--- config.mk ---
export PLATFORM = ihp-sg13g2
export DESIGN_NAME = vga_timing_gen
export DESIGN_NICKNAME = d
export VERILOG_FILES = /design/src/rtl/vga_timing_gen.sv
export SDC_FILE = /design/constraint.sdc
export NUM_CORES = 1
export LEC_CHECK = 0
export BUFFER_PORTS_ARGS = -buffer_cell sg13g2_buf_2
export CORE_MARGIN = 20
export CORE_UTILIZATION = 32
export DETAILED_ROUTE_END_ITERATION = 10
export PLACE_DENSITY = 0.59
export SLEW_MARGIN = 20
export SYNTH_ARGS = -nofsm -noshare
export SYNTH_HDL_FRONTEND = slang
export SYNTH_SLANG_ARGS = --single-unit
export TNS_END_PERCENT = 100
--- constraint.sdc ---
create_clock -name i_clk -period 1.8 [get_ports i_clk]
set_input_delay 0.18 -clock i_clk [delete_from_list [all_inputs] [get_ports i_clk]]
set_output_delay 0.18 -clock i_clk [all_outputs]
set_load 0.02 [all_outputs]
--- src/rtl/vga_timing_gen.sv ---
// -----------------------------------------------------------------------------
// vga_timing_gen
//   Parametrised raster timing generator. A single pixel-clock-enabled counter
//   pair (h, v) drives aligned x/y coordinates, data-enable, h/v sync, line and
//   frame strobes, and a completed-frame counter. RGB from the image generator
//   is masked to black outside the active area.
//
//   Optional feature: define VGA_TIMING_TESTPAT_EN to build in an eight-bar
//   colour test pattern selected by i_tp_sel. Without the macro i_tp_sel is
//   ignored and no divider is built.
//
// Ports
//   i_clk          system clock, all state on rising edge
//   i_rst_n        asynchronous reset, active-low
//   i_pix_ce       pixel enable; counters advance only when 1
//   i_tp_sel       select built-in test pattern (macro builds only)
//   i_rgb[2:0]     {r,g,b} for the pixel currently shown on o_x/o_y
//   o_x/o_y        horizontal / vertical count
//   o_de           active-area flag
//   o_hsync/o_vsync sync outputs, active level per H_POL / V_POL
//   o_line_start   one-clock pulse when o_x becomes 0
//   o_frame_start  one-clock pulse when (o_x,o_y) becomes (0,0)
//   o_frame        completed-frame counter, wraps
//   o_rgb[2:0]     masked colour to DAC pins
// -----------------------------------------------------------------------------
module vga_timing_gen #(
    parameter int CW       = 12,
    parameter int H_ACTIVE = 640,
    parameter int H_FP     = 16,
    parameter int H_SYNC   = 96,
    parameter int H_BP     = 48,
    parameter int V_ACTIVE = 480,
    parameter int V_FP     = 10,
    parameter int V_SYNC   = 2,
    parameter int V_BP     = 33,
    parameter int H_POL    = 0,
    parameter int V_POL    = 0,
    parameter int FRAME_W  = 8
) (
    input  logic               i_clk,
    input  logic               i_rst_n,
    input  logic               i_pix_ce,
    input  logic               i_tp_sel,
    input  logic [2:0]         i_rgb,
    output logic [CW-1:0]      o_x,
    output logic [CW-1:0]      o_y,
    output logic               o_de,
    output logic               o_hsync,
    output logic               o_vsync,
    output logic               o_line_start,
    output logic               o_frame_start,
    output logic [FRAME_W-1:0] o_frame,
    output logic [2:0]         o_rgb
);

    localparam int H_TOTAL = H_ACTIVE + H_FP + H_SYNC + H_BP;
    localparam int V_TOTAL = V_ACTIVE + V_FP + V_SYNC + V_BP;

    generate
        if (H_TOTAL >= 2**CW || V_TOTAL >= 2**CW) begin : g_cw_too_small
            $error("vga_timing_gen: H_TOTAL or V_TOTAL does not fit in CW bits");
        end
    endgenerate

    localparam logic [CW-1:0] H_LAST = CW'(H_TOTAL - 1);
    localparam logic [CW-1:0] V_LAST = CW'(V_TOTAL - 1);
    localparam logic [CW-1:0] H_ACT  = CW'(H_ACTIVE);
    localparam logic [CW-1:0] V_ACT  = CW'(V_ACTIVE);
    localparam logic [CW-1:0] HS_BEG = CW'(H_ACTIVE + H_FP);
    localparam logic [CW-1:0] HS_END = CW'(H_ACTIVE + H_FP + H_SYNC);
    localparam logic [CW-1:0] VS_BEG = CW'(V_ACTIVE + V_FP);
    localparam logic [CW-1:0] VS_END = CW'(V_ACTIVE + V_FP + V_SYNC);
    localparam logic          HS_ON  = (H_POL != 0);
    localparam logic          VS_ON  = (V_POL != 0);

    logic [CW-1:0]      r_h_cnt;
    logic [CW-1:0]      r_v_cnt;
    logic               r_de;
    logic               r_hsync;
    logic               r_vsync;
    logic               r_line_start;
    logic               r_frame_start;
    logic [FRAME_W-1:0] r_frame;

    logic               w_h_wrap;
    logic               w_v_wrap;
    logic [CW-1:0]      w_h_nxt;
    logic [CW-1:0]      w_v_nxt;
    logic [2:0]         w_colour;

    assign w_h_wrap = (r_h_cnt == H_LAST);
    assign w_v_wrap = (r_v_cnt == V_LAST);
    assign w_h_nxt  = w_h_wrap ? '0 : r_h_cnt + 1'b1;
    // v only moves on the h wrap, so vsync derived from w_v_nxt can only
    // change on the edge where h becomes 0.
    assign w_v_nxt  = !w_h_wrap ? r_v_cnt : (w_v_wrap ? '0 : r_v_cnt + 1'b1);

    // All flags are registered from the next count on the same edge the count
    // itself updates, so x/y, de, syncs and strobes carry zero relative skew.
    always_ff @(posedge i_clk or negedge i_rst_n) begin
        if (!i_rst_n) begin
            r_h_cnt       <= H_LAST;
            r_v_cnt       <= V_LAST;
            r_de          <= 1'b0;
            r_hsync       <= !HS_ON;
            r_vsync       <= !VS_ON;
            r_line_start  <= 1'b0;
            r_frame_start <= 1'b0;
            r_frame       <= '0;
        end else begin
            // strobes are one i_clk wide even when i_pix_ce is held high
            r_line_start  <= 1'b0;
            r_frame_start <= 1'b0;
            if (i_pix_ce) begin
                r_h_cnt       <= w_h_nxt;
                r_v_cnt       <= w_v_nxt;
                r_de          <= (w_h_nxt < H_ACT) && (w_v_nxt < V_ACT);
                r_hsync       <= ((w_h_nxt >= HS_BEG) && (w_h_nxt < HS_END)) ? HS_ON : !HS_ON;
                r_vsync       <= ((w_v_nxt >= VS_BEG) && (w_v_nxt < VS_END)) ? VS_ON : !VS_ON;
                r_line_start  <= w_h_wrap;
                r_frame_start <= w_h_wrap && w_v_wrap;
                if (w_h_wrap && w_v_wrap) begin
                    r_frame <= r_frame + 1'b1;
                end
            end
        end
    end

`ifdef VGA_TIMING_TESTPAT_EN
    // Eight equal-width bars across the active line; x beyond the last bar
    // clamps to bar 7 (the guard keeps tiny rasters from dividing by zero).
    localparam int            BAR_PIX = (H_ACTIVE / 8 > 0) ? H_ACTIVE / 8 : 1;
    localparam logic [CW-1:0] BAR_DIV = CW'(BAR_PIX);
    localparam logic [CW-1:0] BAR_MAX = CW'(7);

    logic [CW-1:0] w_bar_q;
    logic [2:0]    w_bar;

    assign w_bar_q  = r_h_cnt / BAR_DIV;
    assign w_bar    = (w_bar_q > BAR_MAX) ? 3'd7 : w_bar_q[2:0];
    assign w_colour = i_tp_sel ? ~w_bar : i_rgb;
`else
    logic w_unused_tp_sel;

    assign w_unused_tp_sel = i_tp_sel;
    assign w_colour        = i_rgb;
`endif

    assign o_x           = r_h_cnt;
    assign o_y           = r_v_cnt;
    assign o_de          = r_de;
    assign o_hsync       = r_hsync;
    assign o_vsync       = r_vsync;
    assign o_line_start  = r_line_start;
    assign o_frame_start = r_frame_start;
    assign o_frame       = r_frame;
    assign o_rgb         = r_de ? w_colour : 3'b000;

endmodule

Yosys cells after proc, flatten, opt, wreduce, memory -nomap -nowiden
Index checks and enable logic that the tools add are counted.
Widths: inputs -> output; s select.
{"block": "word_totals", "ff_bits": 37, "input_bits": 7, "output_inout_bits": 40, "word_cells": 32}
{"block": "op_classes", "add_sub_neg": 3, "magnitude_cmp": 6, "eq_ne": 2, "muxes": 8, "n_reduce_logical": 5}
{"cell": "$mux 12", "count": 3}
{"cell": "$add 12x1->12 const B", "count": 2}
{"cell": "$eq 12x10->1 const B", "count": 2}
{"cell": "$lt 12x10->1 const B", "count": 2}
{"cell": "$lt 12x9->1 const B", "count": 2}
{"cell": "$ge 12x10->1 const B", "count": 1}
{"cell": "$ge 12x9->1 const B", "count": 1}
{"cell": "$add 8x1->8 const B", "count": 1}
{"cell": "$logic_and 1x1->1", "count": 4}
{"cell": "$mux 1", "count": 4}
{"cell": "$mux 3", "count": 1}
{"cell": "$reduce_and 2->1", "count": 1}

Logic depth before layout (Yosys ltp)
Gate-level depths: netlist (run 1).
{"block": "logic_depth", "word_depth": 6, "ltp_mapped": 9, "mapped_depth_nobuf": 7}

Least setup slack after synthesis (run 1)
No wires, ideal clock.
{"block": "synth_path", "path_type": "reg-to-reg", "from": "reg r_v_cnt[1], in the netlist o_y[1]", "to": "reg r_frame[7], in the netlist o_frame[7]", "setup_time_ps": 124, "arrival_time_ps": 1292, "required_ps": 1676, "setup_slack_ps": 383, "path_stages_with_launch": 7, "n_path_buf": 0, "period_less_slack_ps": 1417, "cell_sequence": "dfrbpq_1 nor4_1 nand4_1 nor4_2 and3_1 nand3_1 xnor2_1"}
{"block": "synth_between", "elab_chain_cells": 3}
{"item": "start, declared", "line_no": "77", "text": "logic [CW-1:0] r_v_cnt;"}
{"item": "start signal, assigned", "line_no": "116", "text": "r_v_cnt <= w_v_nxt;"}
{"item": "$eq 12x10->1", "line_no": "92", "text": "assign w_v_wrap = (r_v_cnt == V_LAST);"}
{"item": "$logic_and 1x1->1", "line_no": "122", "text": "if (w_h_wrap && w_v_wrap) begin"}
{"item": "$reduce_and 2->1 (no line)"}
{"item": "end signal, assigned", "line_no": "123", "text": "r_frame <= r_frame + 1'b1;"}
{"item": "end, declared", "line_no": "83", "text": "logic [FRAME_W-1:0] r_frame;"}
Every way passes these cells.
A chain may end at the register's enable or synchronous reset.

Worst setup path in the final report (run 1)
{"block": "layout_path", "from": "reg r_h_cnt[9], in the netlist o_x[9]", "to": "reg r_v_cnt[8], in the netlist o_y[8]"}
{"block": "layout_between", "elab_chain_cells": 2}
{"item": "start, declared", "line_no": "76", "text": "logic [CW-1:0] r_h_cnt;"}
{"item": "start signal, assigned", "line_no": "115", "text": "r_h_cnt <= w_h_nxt;"}
{"item": "$eq 12x10->1", "line_no": "91", "text": "assign w_h_wrap = (r_h_cnt == H_LAST);"}
{"item": "$mux 12", "line_no": "96", "text": "assign w_v_nxt = !w_h_wrap ? r_v_cnt : (w_v_wrap ? '0 : r_v_cnt + 1'b1);"}
Every way passes these cells.

==> results of run 1 <==
## synthesized netlist by cell type, drive strengths merged (2+ instances only)
cell     n  area, um^2
a21o     5        63.5
a21oi    5        45.4
a22oi    2        21.7
and2     4        36.3
and3     2        25.4
buf      4        38.1
dfrbpq  37        1810
inv     16        90.7
nand2   24         174
nand2b   2        18.1
nand3   11        99.8
nand3b   2        25.4
nand4    7        76.2
nor2    13        94.3
nor2b    3        27.2
nor3     6        61.7
nor4     7         109
o21ai   12         109
or3      3        38.1
or4      2        30.8
xnor2   18         261
xor2     9         131
## power groups by stage
| stage | logic [uW] | registers [uW] | clock network (uW) |
|---|---|---|---|
| 5_1_grt | 361 | 1320 | 410 |
| 6_report | 321 | 1310 | 371 |
| 3_3_place_gp | 326 | 1320 | 0 |
| 2_1_floorplan | 189 | 1320 | 0 |
| 3_5_place_dp | 329 | 1320 | 0 |
| 4_1_cts | 329 | 1310 | 382 |
## metrics by stage
| step | power [uW] | util, % | worst slack [ns] | cell area [um^2] |
|---|---|---|---|---|
| 6_report | 2000 | 39.7 | 0.289 | 4030 |
| 5_1_grt | 2090 | 39.7 | 0.191 | 4030 |
| 4_1_cts | 2020 | 39.7 | 0.314 | 4030 |
| 3_5_place_dp | 1650 | 38.3 | 0.330 | 3880 |
| 3_3_place_gp | 1650 | 38.3 | 0.327 | 3880 |
| 2_1_floorplan | 1510 | - | 0.383 | 3430 |
## sequential cells by signal (all words and copies together), names as in the netlist
| signal | flops |
|---|---|
| o_x | 12 |
| o_y | 12 |
| o_frame | 8 |
| o_de | 1 |
| o_frame_start | 1 |
| o_hsync | 1 |
| o_line_start | 1 |
| o_vsync | 1 |
## critical path: stages (launching register included)
cell	delay (ns)
dfrbpq_1	0.23
nor3_1	0.14
nand3_1	0.29
or2_1	0.25
nor3_2	0.20
nand4_1	0.17
xnor2_1	0.11
## worst paths after layout
check | to | cells past startpoint
max reg2reg | o_y[8]$_DFFE_PN0P_ | 6
min reg2reg | o_frame[7]$_DFFE_PN0P_ | 1
min in group asynchronous | o_x[2]$_DFFE_PN1P_ | 1
min | o_x[0]$_DFFE_PN1P_ | 2
max in group asynchronous | o_frame[3]$_DFFE_PN0P_ | 3
max | o_y[8]$_DFFE_PN0P_ | 6
## cells by family after synthesis
group,after synthesis,share of synthesized area [%]
DFF,37,52.8
AOI/OAI and AO/OA,25,7.40
and+or+nand+nor,87,24.0
xor gates and xnor gates,27,11.4
buffers and inverters,20,3.75
muxes,1,0.581
## metal layers
| metal | wire (um) | track usage, % |
|---|---|---|
| Metal2 | 3260 | 10.6 |
| Metal3 | 3070 | 7.57 |
| Metal4 | 46 | 0 |
| Metal5 | 0 | 0 |
## final cells by class
cell class | count | area, um^2 | area share (%)
Sequential cell | 37 | 1810 | 45.0
Clock inverter | 3 | 16.3 | 0.405
Multi-Input combinational cell | 140 | 1490 | 37.0
Clock buffer | 9 | 131 | 3.24
Timing Repair Buffer | 56 | 490 | 12.2
Inverter | 16 | 90.7 | 2.25
==> metrics, run 1 <==
status=complete, no violations; Clock Latency Late Sink=0.23 ns; number of routed nets with antenna violations=0; switching component of the power=453 uW; Cell Area, Synth=3430 um^2; initial antenna violation count=0; routed len/inst=24.4 um; Setup violations, final=0; max-slew violations=0; clk root buf=buf_4; clock slew at reported path FFs=0.04 ns; Final period util=84.0%; postcts setup bufs=0; Max clock buf depth=2; CTS tree=done; Max Fclk=662 MHz; worst hold path class=input pin to flop; syn avg cell area=17.4 um^2; Comb pwr share=16.0%; Post-DP HPWL=5070 um; Final min period=1.51 ns; Post-CTS Resized=0; Int Power=1550 uW; MaxCap Viol Count=0; Distinct cells, synth=31; Setup crit end kind=flop; ant diodes=0; # DRC=0; FP Rows=26; Reg2Reg Launch Point=o_x[9]$_DFFE_PN1P_; Congestion Overflow GR=0; startpoint types=flop; Taps Inserted=0; via count=1498; register area share after synthesis=52.8%; Die H=144 um; core area=10100 um^2; peak supply drop=2770 uV; Sequential Power Share=65.4%; Leak Pwr=0.394 uW; # IOs=47; worst setup path startpoint=o_x[9]$_DFFE_PN1P_; fillcell total=662; Max transition margin=87.5%; Crit path arrival time=1.62 ns; Initial Util=33.8%; Yosys reg bits=37; H-tree lvl count=3; Die Wd=144 um; Mapped Nets=204; Fin Setup TNS=0 ns; worst endpoint required time=1.91 ns; most frequent cells in the layout=buf_2 (46), dfrbpq_1 (37), nand2_1 (24); die area=20600 um^2; final-stage net count=267; hold_sp=i_pix_ce; number of global-route vias before repair=1561; gr usage total=4.46%; first-pass GRT wire length=9990 um; # hold bufs at CTS=0; Yosys warning count=1; iteration-0 DRC count of the detailed router=66; CTS Buf Count=9; commonest register cell after synthesis=dfrbpq_1; clk_skew=0.00474 ns; Final Hold Fails=0; most common cell after layout, fill and taps aside=buf_2; largest net degree at the start of global routing=9; RSZ-0062 raised after global routing=no; measured slew at the worst slew-check pin=0.313 ns; share of layout cells above drive strength 1=24.1%; via/cell ratio=5.74; gpl congestion=0.487; Post-Syn Instances=197; Non-Filler Instances=261; routed wire length=6380 um; WS Path Type=flop to flop; PwrDens=496 nW/um^2; clock share of power=18.5%; slack of the worst reg-to-reg path=0.29 ns; CTS sink cnt=37; Crit Path Max Fanout=7; max-fanout violation count=0; Area Growth Syn to Fin=17.4%; worst hold slack=0.139 ns; DR pass1 iterations=4; IO Port Bufs=45; Inst Count DP=249; Net Sw Frac=22.6%
Power figures use the tool's default switching activity.
==> inputs of run 2 (changes only) <==
Clock period 1.8 ns to 1.41 ns, I/O delays scaled along.
==> run 2 against run 1 <==
  * Power is 29% higher
  * Die area stayed put
  * Largest cell class unchanged
  * Via count is 3.9% higher
  * Critical endpoint is now o_de$_DFFE_PN0P_
  * Cell count is 6.1% higher
  * Largest power group unchanged
==> metrics, run 2 (synthesis gave the netlist of run 1 again) <==
postcts setup bufs=0 (unchanged); Post-Route Utilization=41.0% (+1.3 points); routed wire length=6530 um (+2.3%); worst hold endpoint=o_x[0]$_DFFE_PN1P_; DR pass1 iterations=4 (unchanged); routed len/inst=23.6 um (-3.6%); die area=20600 um^2 (unchanged); max-slew violations=0 (unchanged); Initial Util=33.8% (unchanged); peak supply drop=7500 uV (+170%); clk_skew=0.00417 ns (-0.000564 ns); routed wl Metal4=60 um (+30%); Die Wd=144 um (unchanged); startpoint types=flop; Final Hold Fails=0 (unchanged); # IOs=47 (unchanged); setup ws final=0.118 ns (-0.171 ns); Final period util=91.7% (+7.7 points); # DRC=0 (unchanged); Post-Place Worst Slack=0.0744 ns (-0.255 ns); Routed Metal3 length=3140 um (+2.1%); final-stage net count=283 (+6.0%); Metal4 Usage GRT=0% (unchanged); Area Growth Syn to Fin=21.2%; Setup crit end kind=flop; MaxCap Viol Count=0 (unchanged); critical register-to-register path endpoint=o_de$_DFFE_PN0P_; GR Util Metal2=10.7% (+0.14 points); Crit path arrival time=1.41 ns (-0.21 ns); core area=10100 um^2 (unchanged); DRT Metal2 WL=3330 um (+2.1%); Taps Inserted=0 (unchanged); R2R cell count=7 (+1); IO Port Bufs=45 (unchanged); Metal3 usage=7.92% (+0.35 points); ant diodes=0 (unchanged); Final min period=1.29 ns (-0.219 ns); first-pass GRT wire length=10100 um (+1.0%); worst endpoint required time=1.52 ns (-0.39 ns); slack of the worst reg-to-reg path=0.12 ns (-0.17 ns); via count=1557 (+3.9%); initial antenna violation count=0 (unchanged); gpl congestion=0.473 (-2.9%); fin area=4160 um^2 (+3.2%); Leak Pwr=0.388 uW (-1.5%); number of global-route vias before repair=1648 (+5.6%); max-fanout violation count=0 (unchanged); number of routed nets with antenna violations=0 (unchanged); Crit Path Max Fanout=5 (-2); Die H=144 um (unchanged); Max Fclk=774 MHz (+17%); Reg2Reg Launch Point=o_x[2]$_DFFE_PN1P_; Post-CTS Resized=0 (unchanged); CTS tree=done; WS Path Type=flop to flop; most common cell after layout, fill and taps aside=buf_2; gr usage total=4.59% (+0.13 points); share of layout cells above drive strength 1=24.5% (+0.41 points); hold_sp=i_pix_ce; PwrDens=620 nW/um^2 (+25%); FP Rows=26 (unchanged); Fin Setup TNS=0 ns (unchanged); Clock Latency Late Sink=0.23 ns (about the same); Max transition margin=90.7% (+3.2 points); Congestion Overflow GR=0 (unchanged); Post-DP HPWL=5240 um (+3.2%); via/cell ratio=5.62 (-2.1%); RSZ-0062 raised after global routing=no; worst hold path class=input pin to flop; # hold bufs at CTS=0 (unchanged); clk root buf=buf_4; status=complete, no violations; measured slew at the worst slew-check pin=0.232 ns (-0.0812 ns); Setup violations, final=0 (unchanged); H-tree lvl count=3 (unchanged); iteration-0 DRC count of the detailed router=69 (+4.5%); CTS sink cnt=37 (unchanged); gr busiest metal=Metal2; most frequent cells in the layout=buf_2 (49), dfrbpq_1 (36), nand2_1 (24); WHS Path Cells=2 (unchanged); clock slew at reported path FFs=0.04 ns (about the same); largest net degree at the start of global routing=9 (unchanged); post-place instance area=4000 um^2 (+3.1%); Max clock buf depth=2 (unchanged); CTS Buf Count=9 (unchanged)
## run 2: cell count changes in the layout (fill, tap and decap cells not counted), sizes merged
cell and change:
buf +16
## run 2: how the worst max path moves through the flow
stage	cells past startpoint	startpoint	slack, ns	end
floorplan	6	o_y[1]$_DFFE_PN0P_	0.01	o_frame[7]$_DFFE_PN0P_
global placement	6	o_y[2]$_DFFE_PN1P_	0.1	o_frame[7]$_DFFE_PN0P_
detailed placement	7	o_x[0]$_DFFE_PN1P_	0.07	o_y[6]$_DFFE_PN0P_
CTS	7	o_x[0]$_DFFE_PN1P_	0.06	o_y[6]$_DFFE_PN0P_
global route	6	o_y[2]$_DFFE_PN1P_	0.01	o_frame[7]$_DFFE_PN0P_
finish	7	o_x[2]$_DFFE_PN1P_	0.12	o_de$_DFFE_PN0P_
## run 2: where the power goes
group / total [uW] / switching (uW) / internal (uW)
logic: 459 / 275 / 184
clock network: 474 / 234 / 240
registers: 1650 / 76.4 / 1570
total: 2580 / 585 / 1990
## run 2: metrics by stage
stage / hold slack, ns / std cells / power (uW)
3_3_place_gp: 0.270 / 265 / 2120
3_5_place_dp: 0.270 / 265 / 2130
5_1_grt: 0.0860 / 277 / 2700
4_1_cts: 0.0881 / 277 / 2610
2_1_floorplan: 0.238 / 197 / 1930
6_report: 0.0972 / 277 / 2580
## run 2: worst max-delay path, stage by stage, from the launching register on
cell and delay (ns):
dfrbpq_1 0.22, nor4_2 0.15, buf_2 0.13, nand2_1 0.07, nor4_1 0.19, xor2_1 0.13
a221oi_1 0.15, a21o_1 0.13
## run 2: cell type report
type	count	area, um^2
Timing Repair Buffer	72	611
Sequential cell	37	1810
Multi-Input combinational cell	140	1500
Fill cell	650	5980
Clock buffer	9	131
Clock inverter	3	16.3
Inverter	16	90.7
## run 2: layer usage
metal   up-vias  share of wire [%]
Metal5        -                  0
Metal4        0               0.92
Metal3       18                 48
Metal2      682                 51
Metal1      857                  -
==> inputs of run 3 (changes only) <==
Settings changed: BUFFER_PORTS_ARGS -buffer_cell sg13g2_buf_2 to -buffer_cell sg13g2_buf_4, CORE_UTILIZATION 32 to 51, PLACE_DENSITY 0.59 to 0.84.
==> run 3 against run 2 <==
  * Final area rose by 7.0%
  * Sequential share of layout area fell by 2.8 points
  * Cell count rose by 1.4%
  * Largest cell class unchanged
  * Largest power group unchanged
  * Highest routed layer unchanged
==> metrics, run 3 (synthesis gave the netlist of run 1 again) <==
status=complete, no violations; Taps Inserted=0 (unchanged); worst stage delay on the critical path=0.23 ns (about the same); Setup violations, final=0 (unchanged); Final Hold Fails=0 (unchanged); MaxCap Viol Count=0 (unchanged); # DRC=0 (unchanged); max-fanout violation count=0 (unchanged); largest net degree at the start of global routing=9 (unchanged); RSZ-0062 raised after global routing=yes; Crit Path Max Fanout=6 (+1); routed len/inst=23.2 um (-1.7%); worst-path cell chain=nor4_1, nand4_1, buf_2, nor4_2, and3_2, nand3_1, xnor2_1; Post-DP HPWL=5130 um (-2.0%); H-tree lvl count=3 (unchanged); fin area=4450 um^2 (+7.0%); Post-Place Worst Slack=0.0723 ns (-0.00210 ns); worst hold slack=0.0857 ns (-0.0115 ns); Routed Metal3 length=3040 um (-3.1%); clk root buf=buf_4; Clock Latency Late Sink=0.22 ns (about the same); Final min period=1.35 ns (+0.0529 ns); peak supply drop=5860 uV (-22%); core area=6170 um^2 (-39%); Area Growth Syn to Fin=29.8%; DRT Metal2 WL=3340 um (+0.33%); max-slew violations=0 (unchanged); Setup crit end kind=flop; Worst Path Buf+Inv=1 (unchanged); Final period util=95.4% (+3.7 points); Congestion Overflow GR=0 (unchanged); die area=14900 um^2 (-28%); startpoint types=flop; routed wl Metal4=125 um (+110%); routed wire length=6510 um (-0.29%); Crit path arrival time=1.45 ns (+0.04 ns); # IOs=47 (unchanged); number of global-route vias before repair=1604 (-2.7%); worst endpoint required time=1.52 ns (about the same); most frequent cells in the layout=buf_4 (54), dfrbpq_1 (35), buf_1 (27); share of layout cells above drive strength 1=26.0% (+1.4 points); Slowest-stage cell, CP=dfrbpq_1; iteration-0 DRC count of the detailed router=53 (-23%); number of routed nets with antenna violations=0 (unchanged); CTS sink cnt=37 (unchanged); Max transition margin=90.4% (-0.33 points); gpl congestion=0.503 (+6.3%); first-pass GRT wire length=10200 um (+1.2%); most common cell after layout, fill and taps aside=buf_4; via/cell ratio=5.72 (+1.8%); clk_skew=0.00361 ns (-0.000561 ns); clock slew at reported path FFs=0.04 ns (about the same); post-place instance area=4240 um^2 (+5.8%); worst hold path class=input pin to flop; final-stage net count=287 (+1.4%); ant diodes=0 (unchanged); Max clock buf depth=2 (unchanged); PwrDens=593 nW/um^2 (-4.2%); # hold bufs at CTS=0 (unchanged); CTS tree=done; setup ws final=0.0648 ns (-0.0529 ns); FP Rows=20 (-23%); Die H=122 um (-15%); initial antenna violation count=0 (unchanged); CTS Buf Count=9 (unchanged); DR pass1 iterations=5 (+1); Die Wd=122 um (-15%); Max Fclk=743 MHz (-3.9%); measured slew at the worst slew-check pin=0.240 ns (+0.00836 ns); Leak Pwr=0.136 uW (-65%); via count=1608 (+3.3%); delay-heaviest family, CP=simple AND/OR/NAND/NOR gates; Initial Util=55.6% (+22 points); WS Path Type=flop to flop; gr usage total=6.42% (+1.8 points); IO Port Bufs=45 (unchanged)
[run 3: cell types whose count changed in the layout (fill, tap and decap cells not counted), sizes merged]
cell / previous run / this run
buf: 81 / 85
[run 3: routing by layer]
layer / share of wire [%] / track usage [%]
Metal2: 51 / 15.8
Metal5: 0 / 0
Metal3: 47 / 10.5
Metal4: 1.9 / 0
[run 3: final timing paths]
kind / startpoint / slack, ns / cells past startpoint / end
worst min-delay path: i_pix_ce / 0.09 / 2 / o_x[0]$_DFFE_PN1P_
worst max register to register: o_y[2]$_DFFE_PN1P_ / 0.06 / 7 / o_frame[7]$_DFFE_PN0P_
max in group asynchronous: i_rst_n / 0.89 / 3 / o_frame[5]$_DFFE_PN0P_
min in group asynchronous: i_rst_n / 0.13 / 1 / o_x[2]$_DFFE_PN1P_
worst max-delay path: o_y[2]$_DFFE_PN1P_ / 0.06 / 7 / o_frame[7]$_DFFE_PN0P_
worst min register to register: o_frame[7]$_DFFE_PN0P_ / 0.29 / 1 / o_frame[7]$_DFFE_PN0P_
[run 3: what timing repair did]
item	CTS	global route
setup buffers	0	5
setup endpoints to repair	0	9
gates resized for setup	0	9
[run 3: layout make-up]
class	instances	area, um^2
fillers	295	1710
repair buffers	76	885
clock inverters	3	16.3
multi-input cells	140	1520
clock buffers	9	131
inverters	16	90.7
flip-flops and latches	37	1820
[run 3: power breakdown]
part,internal [uW],switching [uW]
clock,240,229
sequential,1570,72.1
combinational,241,289
[run 3: per-stage QoR]
stage	TNS [ns]	std cells	power, uW	util [%]
floorplan	0	197	1930	-
global placement	0	264	2170	68.7
detailed placement	0	264	2180	68.7
CTS	0	276	2650	71.1
global route	-0.0561	281	2770	72.2
finish	0	281	2640	72.2
